**config.mk**
```make
export PLATFORM = ihp-sg13g2
export DESIGN_NAME = instr_issue_unit
export DESIGN_NICKNAME = d
export VERILOG_FILES = /design/src/rtl/instr_issue_unit_pkg.sv /design/src/rtl/instr_issue_unit_branch_target_calc.sv /design/src/rtl/instr_issue_unit.sv
export SDC_FILE = /design/constraint.sdc
export NUM_CORES = 1
export LEC_CHECK = 0
export BUFFER_PORTS_ARGS = -buffer_cell sg13g2_buf_4
export CAP_MARGIN = 20
export CORE_UTILIZATION = 40
export CTS_BUF_LIST = sg13g2_buf_2 sg13g2_buf_4 sg13g2_buf_8
export CTS_CLUSTER_SIZE = 5
export DETAILED_ROUTE_END_ITERATION = 6
export PLACE_DENSITY = 0.71
export SETUP_SLACK_MARGIN = 0.2
export SYNTH_ARGS = -nofsm -noshare
export SYNTH_HDL_FRONTEND = slang
export SYNTH_HIERARCHICAL = 1
export SYNTH_SLANG_ARGS = --single-unit
export TNS_END_PERCENT = 5
```
**constraint.sdc**
```tcl
create_clock -name clk -period 6.1 [get_ports clk]
set_clock_uncertainty 0.15 [all_clocks]
set_input_delay 0.915 -clock clk [delete_from_list [all_inputs] [get_ports clk]]
set_output_delay 0.915 -clock clk [all_outputs]
set_load 0.01 [all_outputs]
```
**src/rtl/instr_issue_unit_pkg.sv**
```systemverilog
// Shared definitions for the instruction issue path:
// FSM states, legal opcodes and Funct field positions.
package instr_issue_unit_pkg;

  typedef enum logic [2:0] {
    S_IDLE,
    S_FETCH,
    S_ISSUE,
    S_WAIT_BR,
    S_HALT
  } state_t;

  localparam logic [6:0] OP_RTYPE  = 7'b0110011;
  localparam logic [6:0] OP_LOAD   = 7'b0000011;
  localparam logic [6:0] OP_STORE  = 7'b0100011;
  localparam logic [6:0] OP_BRANCH = 7'b1100011;

  localparam int FUNCT_HI     = 30;
  localparam int FUNCT_LO_MSB = 14;
  localparam int FUNCT_LO_LSB = 12;

  function automatic logic op_legal(
    input logic [6:0] op
  );
    return (op == OP_RTYPE) || (op == OP_LOAD) ||
           (op == OP_STORE) || (op == OP_BRANCH);
  endfunction

  function automatic logic [3:0] funct_of(
    input logic [31:0] w
  );
    return {w[FUNCT_HI], w[FUNCT_LO_MSB:FUNCT_LO_LSB]};
  endfunction

endpackage

```
**src/rtl/instr_issue_unit_branch_target_calc.sv**
```systemverilog
// Branch target: B-type immediate, taken/not-taken
// target selection and word-alignment check.
module branch_target_calc (
  input  logic [31:0] pc,
  input  logic [31:0] ir,
  input  logic        taken,
  output logic [31:0] target,
  output logic        misaligned
);

  logic [12:0] imm13;
  logic [31:0] immb;
  logic        unused_ir;

  assign imm13 = {ir[31], ir[7], ir[30:25],
                  ir[11:8], 1'b0};
  assign immb  = {{19{imm13[12]}}, imm13};

  // Modulo-2^32 wrap comes for free from the 32-bit add.
  assign target = taken ? (pc + immb) : (pc + 32'd4);
  assign misaligned = (target[1:0] != 2'b00);

  assign unused_ir = ^{ir[24:12], ir[6:0]};

endmodule

```
**src/rtl/instr_issue_unit.sv**
```systemverilog
// Fetch/issue sequencer: fetches one word, issues its
// opcode/funct, waits for branch resolution, updates PC.
module instr_issue_unit
  import instr_issue_unit_pkg::*;
#(
  parameter logic [31:0] RESET_PC = 32'h0000_0000
) (
  input  logic        clk,
  input  logic        reset,
  input  logic        run,
  output logic        imem_req,
  output logic [31:0] imem_addr,
  input  logic        imem_ack,
  input  logic [31:0] imem_rdata,
  output logic [6:0]  Opcode,
  output logic [3:0]  Funct,
  output logic        instr_valid,
  input  logic        instr_ready,
  input  logic        br_valid,
  input  logic        br_taken,
  output logic [31:0] pc_out,
  output logic        halted
);

  state_t      state;
  logic [31:0] pc;
  logic [31:0] ir;
  logic [31:0] br_target;
  logic        br_misalign;
  logic        is_branch;

  branch_target_calc u_btc (
    .pc         (pc),
    .ir         (ir),
    .taken      (br_taken),
    .target     (br_target),
    .misaligned (br_misalign)
  );

  assign is_branch = (ir[6:0] == OP_BRANCH);

  always_ff @(posedge clk or posedge reset) begin
    if (reset) begin
      state       <= S_IDLE;
      pc          <= RESET_PC;
      ir          <= '0;
      imem_req    <= 1'b0;
      instr_valid <= 1'b0;
      halted      <= 1'b0;
    end else begin
      unique case (state)
        S_IDLE: begin
          if (run) begin
            state    <= S_FETCH;
            imem_req <= 1'b1;
          end
        end
        S_FETCH: begin
          if (imem_ack) begin
            ir          <= imem_rdata;
            imem_req    <= 1'b0;
            instr_valid <= op_legal(imem_rdata[6:0]);
            state       <= S_ISSUE;
          end
        end
        S_ISSUE: begin
          // valid low here means the captured word was illegal
          if (!instr_valid) begin
            state  <= S_HALT;
            halted <= 1'b1;
          end else if (instr_ready) begin
            instr_valid <= 1'b0;
            if (is_branch) begin
              state <= S_WAIT_BR;
            end else begin
              pc       <= pc + 32'd4;
              state    <= run ? S_FETCH : S_IDLE;
              imem_req <= run;
            end
          end
        end
        S_WAIT_BR: begin
          if (br_valid) begin
            if (br_misalign) begin
              state  <= S_HALT;
              halted <= 1'b1;
            end else begin
              pc       <= br_target;
              state    <= run ? S_FETCH : S_IDLE;
              imem_req <= run;
            end
          end
        end
        S_HALT: begin
          state <= S_HALT;
        end
        default: begin
          state <= S_IDLE;
        end
      endcase
    end
  end

  assign Opcode    = instr_valid ? ir[6:0] : 7'd0;
  assign Funct     = instr_valid ? funct_of(ir) : 4'd0;
  assign imem_addr = pc;
  assign pc_out    = pc;

endmodule
```
==> results of run 1 <==
[worst max-delay path by stage]
stage | start | cells after the start | endpoint | slack, ps
4_1_cts | br_taken | 13 | imem_addr[30] | 3450
2_1_floorplan | br_taken | 11 | imem_addr[6] | 3670
6_report | br_taken | 13 | imem_addr[30] | 3420
3_5_place_dp | br_taken | 13 | imem_addr[30] | 3220
5_1_grt | br_taken | 13 | imem_addr[30] | 3250
3_3_place_gp | br_taken | 13 | imem_addr[30] | 3240
[metal layers]
layer   vias to the layer above  GRT usage (%)  wire length, um  part of all wire (%)
Metal1                     3074              -                -                     -
Metal2                     2857           21.5            12300                    48
Metal3                      192           14.5            12000                    47
Metal4                        2          0.231             1410                   5.5
Metal5                        -              0                4                 0.016
[per-stage QoR]
stage / hold slack, ps / setup slack, ps / total power [mW] / instance area, sq um / util, %
finish: 132 / 3420 / 2.30 / 12100 / 47.5
global route: 146 / 3250 / 2.46 / 12100 / 47.5
CTS: 137 / 3450 / 2.30 / 12100 / 47.5
detailed placement: 129 / 3220 / 1.97 / 11700 / 45.8
global placement: 128 / 3240 / 1.96 / 11700 / 45.8
floorplan: 139 / 3670 / 1.64 / 10400 / -
[flip-flops by register name, indices dropped and copies added, names as in the netlist]
name         flops
halted           1
imem_addr       32
imem_req         1
instr_valid      1
ir              22
state            3
[power groups by stage]
| stage | clock [mW] | combinational, mW | sequential, mW |
|---|---|---|---|
| floorplan | 0 | 0.833 | 0.802 |
| global placement | 0 | 1.13 | 0.831 |
| detailed placement | 0 | 1.14 | 0.831 |
| CTS | 0.332 | 1.14 | 0.828 |
| global route | 0.348 | 1.26 | 0.844 |
| finish | 0.325 | 1.15 | 0.829 |
[worst reg2reg max path: stages (launching register included)]
cell	delay, ps
dfrbpq_1	200
buf_1	180
and4_1	230
nand4_1	320
nor4_1	440
nand4_1	220
o21ai_1	130
a22oi_1	170
xnor2_1	130
nand2b_1	90
o21ai_1	50
a22oi_1	100
[area by class of cell]
class	count	share of cell area [%]
repair buffers	191	17.8
clock buffers	17	3.32
multi-input cells	601	52.5
inverters	40	1.80
flip-flops and latches	60	24.3
clock inverters	4	0.180
[placed cells by master, fill, tap and decap left out]
cell type,n
nor3_1,32
nor2_2,2
mux4_1,1
o21ai_1,67
xor2_1,7
and2_1,34
nor2_1,49
buf_4,106
nand3b_1,8
nor3_2,2
nand2b_1,24
nor4_2,4
or2_2,1
or2_1,13
nor2b_1,15
buf_1,85
nand3_1,30
a21o_1,20
nand2_2,1
buf_8,17
nand4_1,27
nand2_1,57
and4_1,10
or4_1,3
dfrbpq_1,60
a221oi_1,20
nor4_1,20
a21oi_2,3
inv_1,44
a21oi_1,39
a22oi_1,38
or3_1,3
xnor2_1,30
mux2_1,31
and3_1,10
==> flow_summary.toml, run 1 <==
[power_and_ir_drop]
p_int_mw = 1.41
p_comb_share_pct = 49.9
vdd_drop_max_mv = 9.86
leakagePower_nw = 900
switchingPower_mw = 0.886
power_density_nw_per_um2 = 191
p_clk_share_pct = 14.1
seqPwrFrac_pct = 36.0
swShare_pct = 38.5

[final_layout]
fill_cells = 1561
diodes = 0
final_layout_size_suffix_gt1_share_pct = 14.9
fin_nets = 950
seq_area_sq_um = 2940
area_growth_pct = 16.5
multiInputGateArea_sq_um = 6340
final_cells = 913

[hold_path]
hold_path_depth = 1
min_path_type = "flip-flop to flip-flop"
hold_start = "halted"
holdPathEnd = "halted"

[run]
maxCapViolations = 0

[worst_setup_path]
required_ps = 6050
critPathMaxFanout = 8
r2r_start = "imem_addr[3]"
cp-end-kind = "flip-flop"
worstPathArrival_ps = 2630
ff2ff_path_depth = 11
crit_slowest_cell = "nor4_2"
crit_top_cell = "buf_1"
max_stage_delay_ps = 310
path_delay_family = "buffers and inverters"
crit_buf_inv = 6
rrSetupSlack_ps = 3580
criticalPathCategory = "input pin to flip-flop"
crit_chain = "buf_4 > nand2_1 > xnor2_1 > or2_1 > nand2_1 > inv_1 > nor4_2 > buf_1 > buf_1 > buf_1 > buf_1 > o21ai_1 > a22oi_1"
cp-start-kind = "input pin"
r2r_end = "imem_addr[31]"

[cts]
cts_buffers = 17
htree_num_levels = 4
post_cts_resized = 0
root_buffer = "buf_8"
cts_setup_buffers = 0
cts_tree = "built"
clk_latency_ps = 230
clock_sinks = 60
cts_hold_buf = 0
clock_path_buffers = 2
path_clk_slew_ps = 30

[synthesis]
avgSynthCellArea_sq_um = 12.9
synth_cells = 801
synthesis.area_sq_um = 10400
ys_warn_count = 4
synth_nets = 840

[floorplanning]
start_util_pct = 40.7
coreArea_sq_um = 25500
dieArea_sq_um = 38400
die_w_um = 196
die_y_um = 196
ios = 117
row_count = 42
nWellTaps = 0

[global_route]
grt_usage_pct = 8.86
antenna_found_initial = 0
grt_first_pass_wirelength_um = 39700
grt_start_max_net_pins = 17
grt_pass1_vias = 5958
grt_overflow_total = 0

[placed_design]
dpl.cell_count = 892
gp_congestion = 0.554
port-buffer-count = 106
hpwl_um = 20800

[drt]
viasPerCell = 6.71
wl_per_cell_um = 28.1
drt_first_pass_iters = 5
ant_nets = 0
dr_total_vias = 6125
drtIter0Drc = 502
drc = 0
wirelength_um = 25700

[sta]
finalHoldViolCount = 0
drv_fanout = 1
setup_viol = 0
tightest_slew_ps = 519
maxClockFrequency_ghz = 0.373
grt_setup_unrepaired = "false"
post-route-min-period_ps = 2680
finalMaxSlewViolations = 0
tns_ps = 0
relSlewSlack_pct = 79.3
post-route-period-util_pct = 44.0

[status]
outcome = "finished with violations"
violations = "fanout limit"
No activity file was read; power rests on OpenSTA's default activity.
==> inputs of run 2 (changes only) <==
==> constraint.sdc (replaced) <==
create_clock -name clk -period 2.5 [get_ports clk]
set_clock_uncertainty 0.15 [all_clocks]
set_input_delay 0.375 -clock clk [delete_from_list [all_inputs] [get_ports clk]]
set_output_delay 0.375 -clock clk [all_outputs]
set_load 0.01 [all_outputs]
==> run 2 against run 1 <==
  * The run still ends with fanout limit unresolved
  * Die area is the same
  * Utilization rose by 0.84 points
  * Clock power up 150%
  * Global-route usage increased by 0.21 points
  * First-iteration DRC count grew 2.8%
  * Power grew 150%
  * Sequential share of layout area fell by 0.42 points
  * Register-to-register slack lost 3300 ps
  * Critical path depth down 1
  * Critical endpoint is now imem_addr[21]
==> flow_summary.toml, run 2 (synthesized netlist as in run 1, its figures left out) <==
[cts]
cts_tree = "built"
cts_buffers = 17
clock_sinks = 60
htree_num_levels = 4
clock_path_buffers = 2
root_buffer = "buf_8"
clk_latency_ps = 230
cts_hold_buf = 0
path_clk_slew_ps = 30

[global_route]
grt_pass1_vias = 6046
grtUsagemetal3_pct = 14.7
grt_usage_pct = 9.06
grt_start_max_net_pins = 17
grt_overflow_total = 0
antenna_found_initial = 0
grt-busiest-layer = "Metal2"
grt_first_pass_wirelength_um = 40700
metal4_usage_pct = 0.104
use_metal2_pct = 22.3

[worst_setup_path]
max_stage_delay_ps = 240
crit_chain = "a21oi_2 > a221oi_1 > buf_2 > o21ai_1 > a21o_2 > nand3_1 > mux2_1 > o21ai_1 > xnor2_1 > nor2_1 > a21o_1 > a221oi_1"
required_ps = 2430
crit_slowest_cell = "dfrbpq_1"
rrSetupSlack_ps = 290
r2r_start = "imem_addr[1]"
critPathMaxFanout = 7
r2r_end = "imem_addr[21]"
criticalPathCategory = "flip-flop to flip-flop"
ff2ff_path_depth = 12
worstPathArrival_ps = 2150
cp-end-kind = "flip-flop"
cp-start-kind = "flip-flop"

[sta]
setup_ws_ps = 286
grt_setup_unrepaired = "true"
finalHoldViolCount = 0
finalMaxSlewViolations = 0
post-route-period-util_pct = 88.6
relSlewSlack_pct = 79.1
tightest_slew_ps = 524
drv_fanout = 1
post-route-min-period_ps = 2210
holdWs_ps = 139
setup_viol = 0
maxClockFrequency_ghz = 0.452
tns_ps = 0

[floorplanning]
die_w_um = 196
die_y_um = 196
coreArea_sq_um = 25500
start_util_pct = 40.7
nWellTaps = 0
ios = 117
dieArea_sq_um = 38400
row_count = 42

[placed_design]
gp_congestion = 0.558
hpwl_um = 21100
pre_cts_slack_ps = 244
port-buffer-count = 106

[final_layout]
final_layout_size_suffix_gt1_share_pct = 16.2
mostFrequentLayoutCells = "buf_4 (107), buf_1 (95), o21ai_1 (67), dfrbpq_1 (60), nand2_1 (57)"
area_growth_pct = 18.6
diodes = 0
largest_reg_flops = 32
final_common_cell = "buf_4"
fin_nets = 970

[power_and_ir_drop]
swShare_pct = 38.9
power_density_nw_per_um2 = 465
p_clk_share_pct = 14.0
p_int_mw = 3.49
seqPwrFrac_pct = 35.7
leakagePower_nw = 888
p_comb_share_pct = 50.4
vdd_drop_max_mv = 5.44
switchingPower_mw = 2.22

[status]
outcome = "finished with violations"
violations = "fanout limit"

[drt]
ant_nets = 0
wl_metal2_um = 12900
dr_total_vias = 6264
wl_metal3_um = 12100
wirelength_um = 26300
wl_per_cell_um = 28.2
wl_metal4_um = 1330
drt_first_pass_iters = 4
viasPerCell = 6.71
drc = 0
drtIter0Drc = 516

[hold_path]
hold_start = "halted"
min_path_type = "flip-flop to flip-flop"
hold_path_depth = 1
holdPathEnd = "halted"

[run]
maxCapViolations = 0
==> run 2: cell count changes in the layout (fill, tap and decap cells not counted), moves of 2 or more <==
cell and delta:
a21o_1 -2, a21o_2 +2, buf_1 +10, buf_2 +8
nor4_1 -2, nor4_2 +2
==> run 2: area by class of cell <==
cell class | count | area, sq um
clock inverters | 4 | 21.8
fillers | 1544 | 13200
flip-flops and latches | 60 | 2940
repair buffers | 211 | 2340
multi-input cells | 601 | 6370
inverters | 40 | 218
clock buffers | 17 | 401
==> run 2: per-stage QoR <==
step           utilization, %  instances  power [mW]  cell area (sq um)
6_report                 48.3        933        5.71              12300
5_1_grt                  48.3        933        6.08              12300
4_1_cts                  48.0        927        5.65              12200
3_5_place_dp             46.3        906        4.84              11800
3_3_place_gp             46.3        906        4.81              11800
2_1_floorplan               -        801        3.99              10400
==> run 2: how the worst max path moves through the flow <==
stage                         end  slack (ps)  cells past startpoint         start
finish              imem_addr[21]         290                     12  imem_addr[1]
global route        imem_addr[25]         150                     13  imem_addr[7]
CTS                 imem_addr[21]         210                     11  imem_addr[1]
detailed placement  imem_addr[21]         240                     11  imem_addr[1]
global placement    imem_addr[21]         270                     11  imem_addr[1]
floorplan           imem_addr[21]         420                     13  imem_addr[2]
==> run 2: routing by layer <==
layer   part of all wire [%]  vias to the layer above
Metal1                     -                     3126
Metal2                    49                     2919
Metal3                    46                      219
Metal4                   5.0                        0
Metal5                     0                        -
==> run 2: repair_timing <==
action / CTS / global route
hold endpoints to repair: 0 / 0
resized for setup: 0 / 5
setup buffers: 0 / 6
setup endpoints to repair: 0 / 15
==> run 2: critical path: cells and delay by family, from the launching register on <==
family                 cells  cell delay [ps]
AO/OA/AOI/OAI              7             1010
flip-flops                 1              240
AND/OR/NAND/NOR            2              240
XOR/XNOR                   1              130
multiplexers               1              170
buffers and inverters      1              120
==> run 2: power groups by stage <==
stage	Clock, mW	Combinational [mW]	Sequential (mW)
5_1_grt	0.851	3.15	2.08
3_3_place_gp	0	2.76	2.04
3_5_place_dp	0	2.80	2.05
6_report	0.797	2.88	2.04
2_1_floorplan	0	2.03	1.96
4_1_cts	0.805	2.81	2.04
==> inputs of run 3 (changes only) <==
--- a/config.mk
+++ b/config.mk
@@ -7,11 +7,13 @@
 export LEC_CHECK = 0
 export BUFFER_PORTS_ARGS = -buffer_cell sg13g2_buf_4
 export CAP_MARGIN = 20
+export CELL_PAD_IN_SITES_DETAIL_PLACEMENT = 0
+export CELL_PAD_IN_SITES_GLOBAL_PLACEMENT = 1
 export CORE_UTILIZATION = 40
 export CTS_BUF_LIST = sg13g2_buf_2 sg13g2_buf_4 sg13g2_buf_8
 export CTS_CLUSTER_SIZE = 5
 export DETAILED_ROUTE_END_ITERATION = 6
-export PLACE_DENSITY = 0.71
+export PLACE_DENSITY = 0.87
 export SETUP_SLACK_MARGIN = 0.2
 export SYNTH_ARGS = -nofsm -noshare
 export SYNTH_HDL_FRONTEND = slang
==> run 3 against run 2 <==
  * The flow still finishes with violations (fanout limit)
  * Combinational power about the same
  * Critical path depth unchanged
  * Wire length decreased by 0.91%
  * Fmax increased by 0.79%
  * Die area unchanged
  * Via count decreased by 0.13%
  * Register-to-register slack improved by 20 ps
  * Critical path type unchanged
  * Critical endpoint is now imem_addr[25]
==> flow_summary.toml, run 3 (synthesized netlist as in run 1, its figures left out) <==
[sta]
tns_ps = 0
relSlewSlack_pct = 82.4
maxClockFrequency_ghz = 0.455
finalMaxSlewViolations = 0
post-route-min-period_ps = 2200
holdWs_ps = 134
tightest_slew_ps = 442
finalHoldViolCount = 0
drv_fanout = 1
grt_setup_unrepaired = "true"
post-route-period-util_pct = 87.9
setup_viol = 0

[floorplanning]
start_util_pct = 40.7
die_w_um = 196
ios = 117
coreArea_sq_um = 25500
die_y_um = 196
nWellTaps = 0
row_count = 42
dieArea_sq_um = 38400

[global_route]
grt_overflow_total = 0
grt_pass1_vias = 6023
grt_first_pass_wirelength_um = 40300
grt_start_max_net_pins = 17
antenna_found_initial = 0
grt_usage_pct = 9.01

[worst_setup_path]
criticalPathCategory = "flip-flop to flip-flop"
required_ps = 2440
critPathMaxFanout = 6
cp-start-kind = "flip-flop"
crit_chain = "a21oi_2 > a221oi_1 > buf_2 > o21ai_1 > a21oi_1 > nor4_1 > a22oi_1 > o21ai_1 > xor2_1 > nor2_1 > a21o_1 > a22oi_1"
worstPathArrival_ps = 2140
max_stage_delay_ps = 380
crit_slowest_cell = "nor4_1"
cp-end-kind = "flip-flop"

[placed_design]
placed_cell_area_sq_um = 11800
port-buffer-count = 106
hpwl_um = 20900
gp_congestion = 0.547
dpl.cell_count = 907

[final_layout]
final_cells = 940
fill_cells = 1605
utilization_pct = 48.5
diodes = 0
final_common_cell = "buf_4"
largest_reg_flops = 32
post-route-cell-area_sq_um = 12300
final_layout_size_suffix_gt1_share_pct = 15.9
fin_nets = 977
mostFrequentLayoutCells = "buf_4 (106), buf_1 (104), o21ai_1 (67), dfrbpq_1 (59), nand2_1 (56)"
area_growth_pct = 19.1

[drt]
viasPerCell = 6.66
drtIter0Drc = 532
drc = 0
drt_first_pass_iters = 5
wl_per_cell_um = 27.7
wirelength_um = 26100
dr_total_vias = 6256
ant_nets = 0

[power_and_ir_drop]
leakagePower_nw = 874
power_density_nw_per_um2 = 463
vdd_drop_max_mv = 8.37

[cts]
htree_num_levels = 4
path_clk_slew_ps = 30
cts_buffers = 17
root_buffer = "buf_8"
clock_sinks = 60
cts_hold_buf = 0
clock_path_buffers = 2
clk_latency_ps = 230
cts_tree = "built"

[status]
outcome = "finished with violations"
violations = "fanout limit"

[run]
maxCapViolations = 0

[hold_path]
min_path_type = "flip-flop to flip-flop"
[run 3: worst max-delay path, delay by kind of cell (launching register included)]
family                 cells  cell delay [ps]
XOR/XNOR                   1              140
flip-flops                 1              210
buffers and inverters      1              120
AND/OR/NAND/NOR            2              430
AO/OA/AOI/OAI              8             1030
[run 3: final cells by class]
type | count | area (sq um) | area share (%)
Clock buffer | 17 | 401 | 3.25
Timing Repair Buffer | 218 | 2400 | 19.4
Multi-Input combinational cell | 601 | 6360 | 51.6
Sequential cell | 60 | 2940 | 23.8
Clock inverter | 4 | 21.8 | 0.176
Inverter | 40 | 218 | 1.76
[run 3: final timing paths]
path | start | endpoint | slack (ps) | cells past startpoint
worst max register to register | imem_addr[1] | imem_addr[25] | 300 | 12
max in group asynchronous | reset | imem_addr[19] | 1270 | 4
worst min-delay path | halted | halted | 130 | 1
min in group asynchronous | reset | ir[1] | 320 | 2
worst max-delay path | imem_addr[1] | imem_addr[25] | 300 | 12
worst min register to register | halted | halted | 130 | 1
[run 3: report_power, final]
group / internal [mW] / switching [mW]
clock network: 0.498 / 0.295
logic: 1.27 / 1.60
registers: 1.74 / 0.305
[run 3: stage by stage]
step | power [mW] | setup WS [ps]
CTS | 5.65 | 201
finish | 5.71 | 304
floorplan | 3.99 | 423
detailed placement | 4.84 | 179
global placement | 4.81 | 200
global route | 6.09 | 140
[run 3: metal layers]
metal	vias to the layer above	global-route usage, %	wire length (um)
Metal1	3142	-	-
Metal2	2909	21.9	12800
Metal3	196	14.8	12000
Metal4	9	0.115	1160
Metal5	-	0	64
[run 3: timing repair]
action                                  in CTS  in global routing
setup buffers                                2                 10
resized for setup                            0                  6
pin swaps                                    2                 11
endpoints found under the setup margin       2                 17
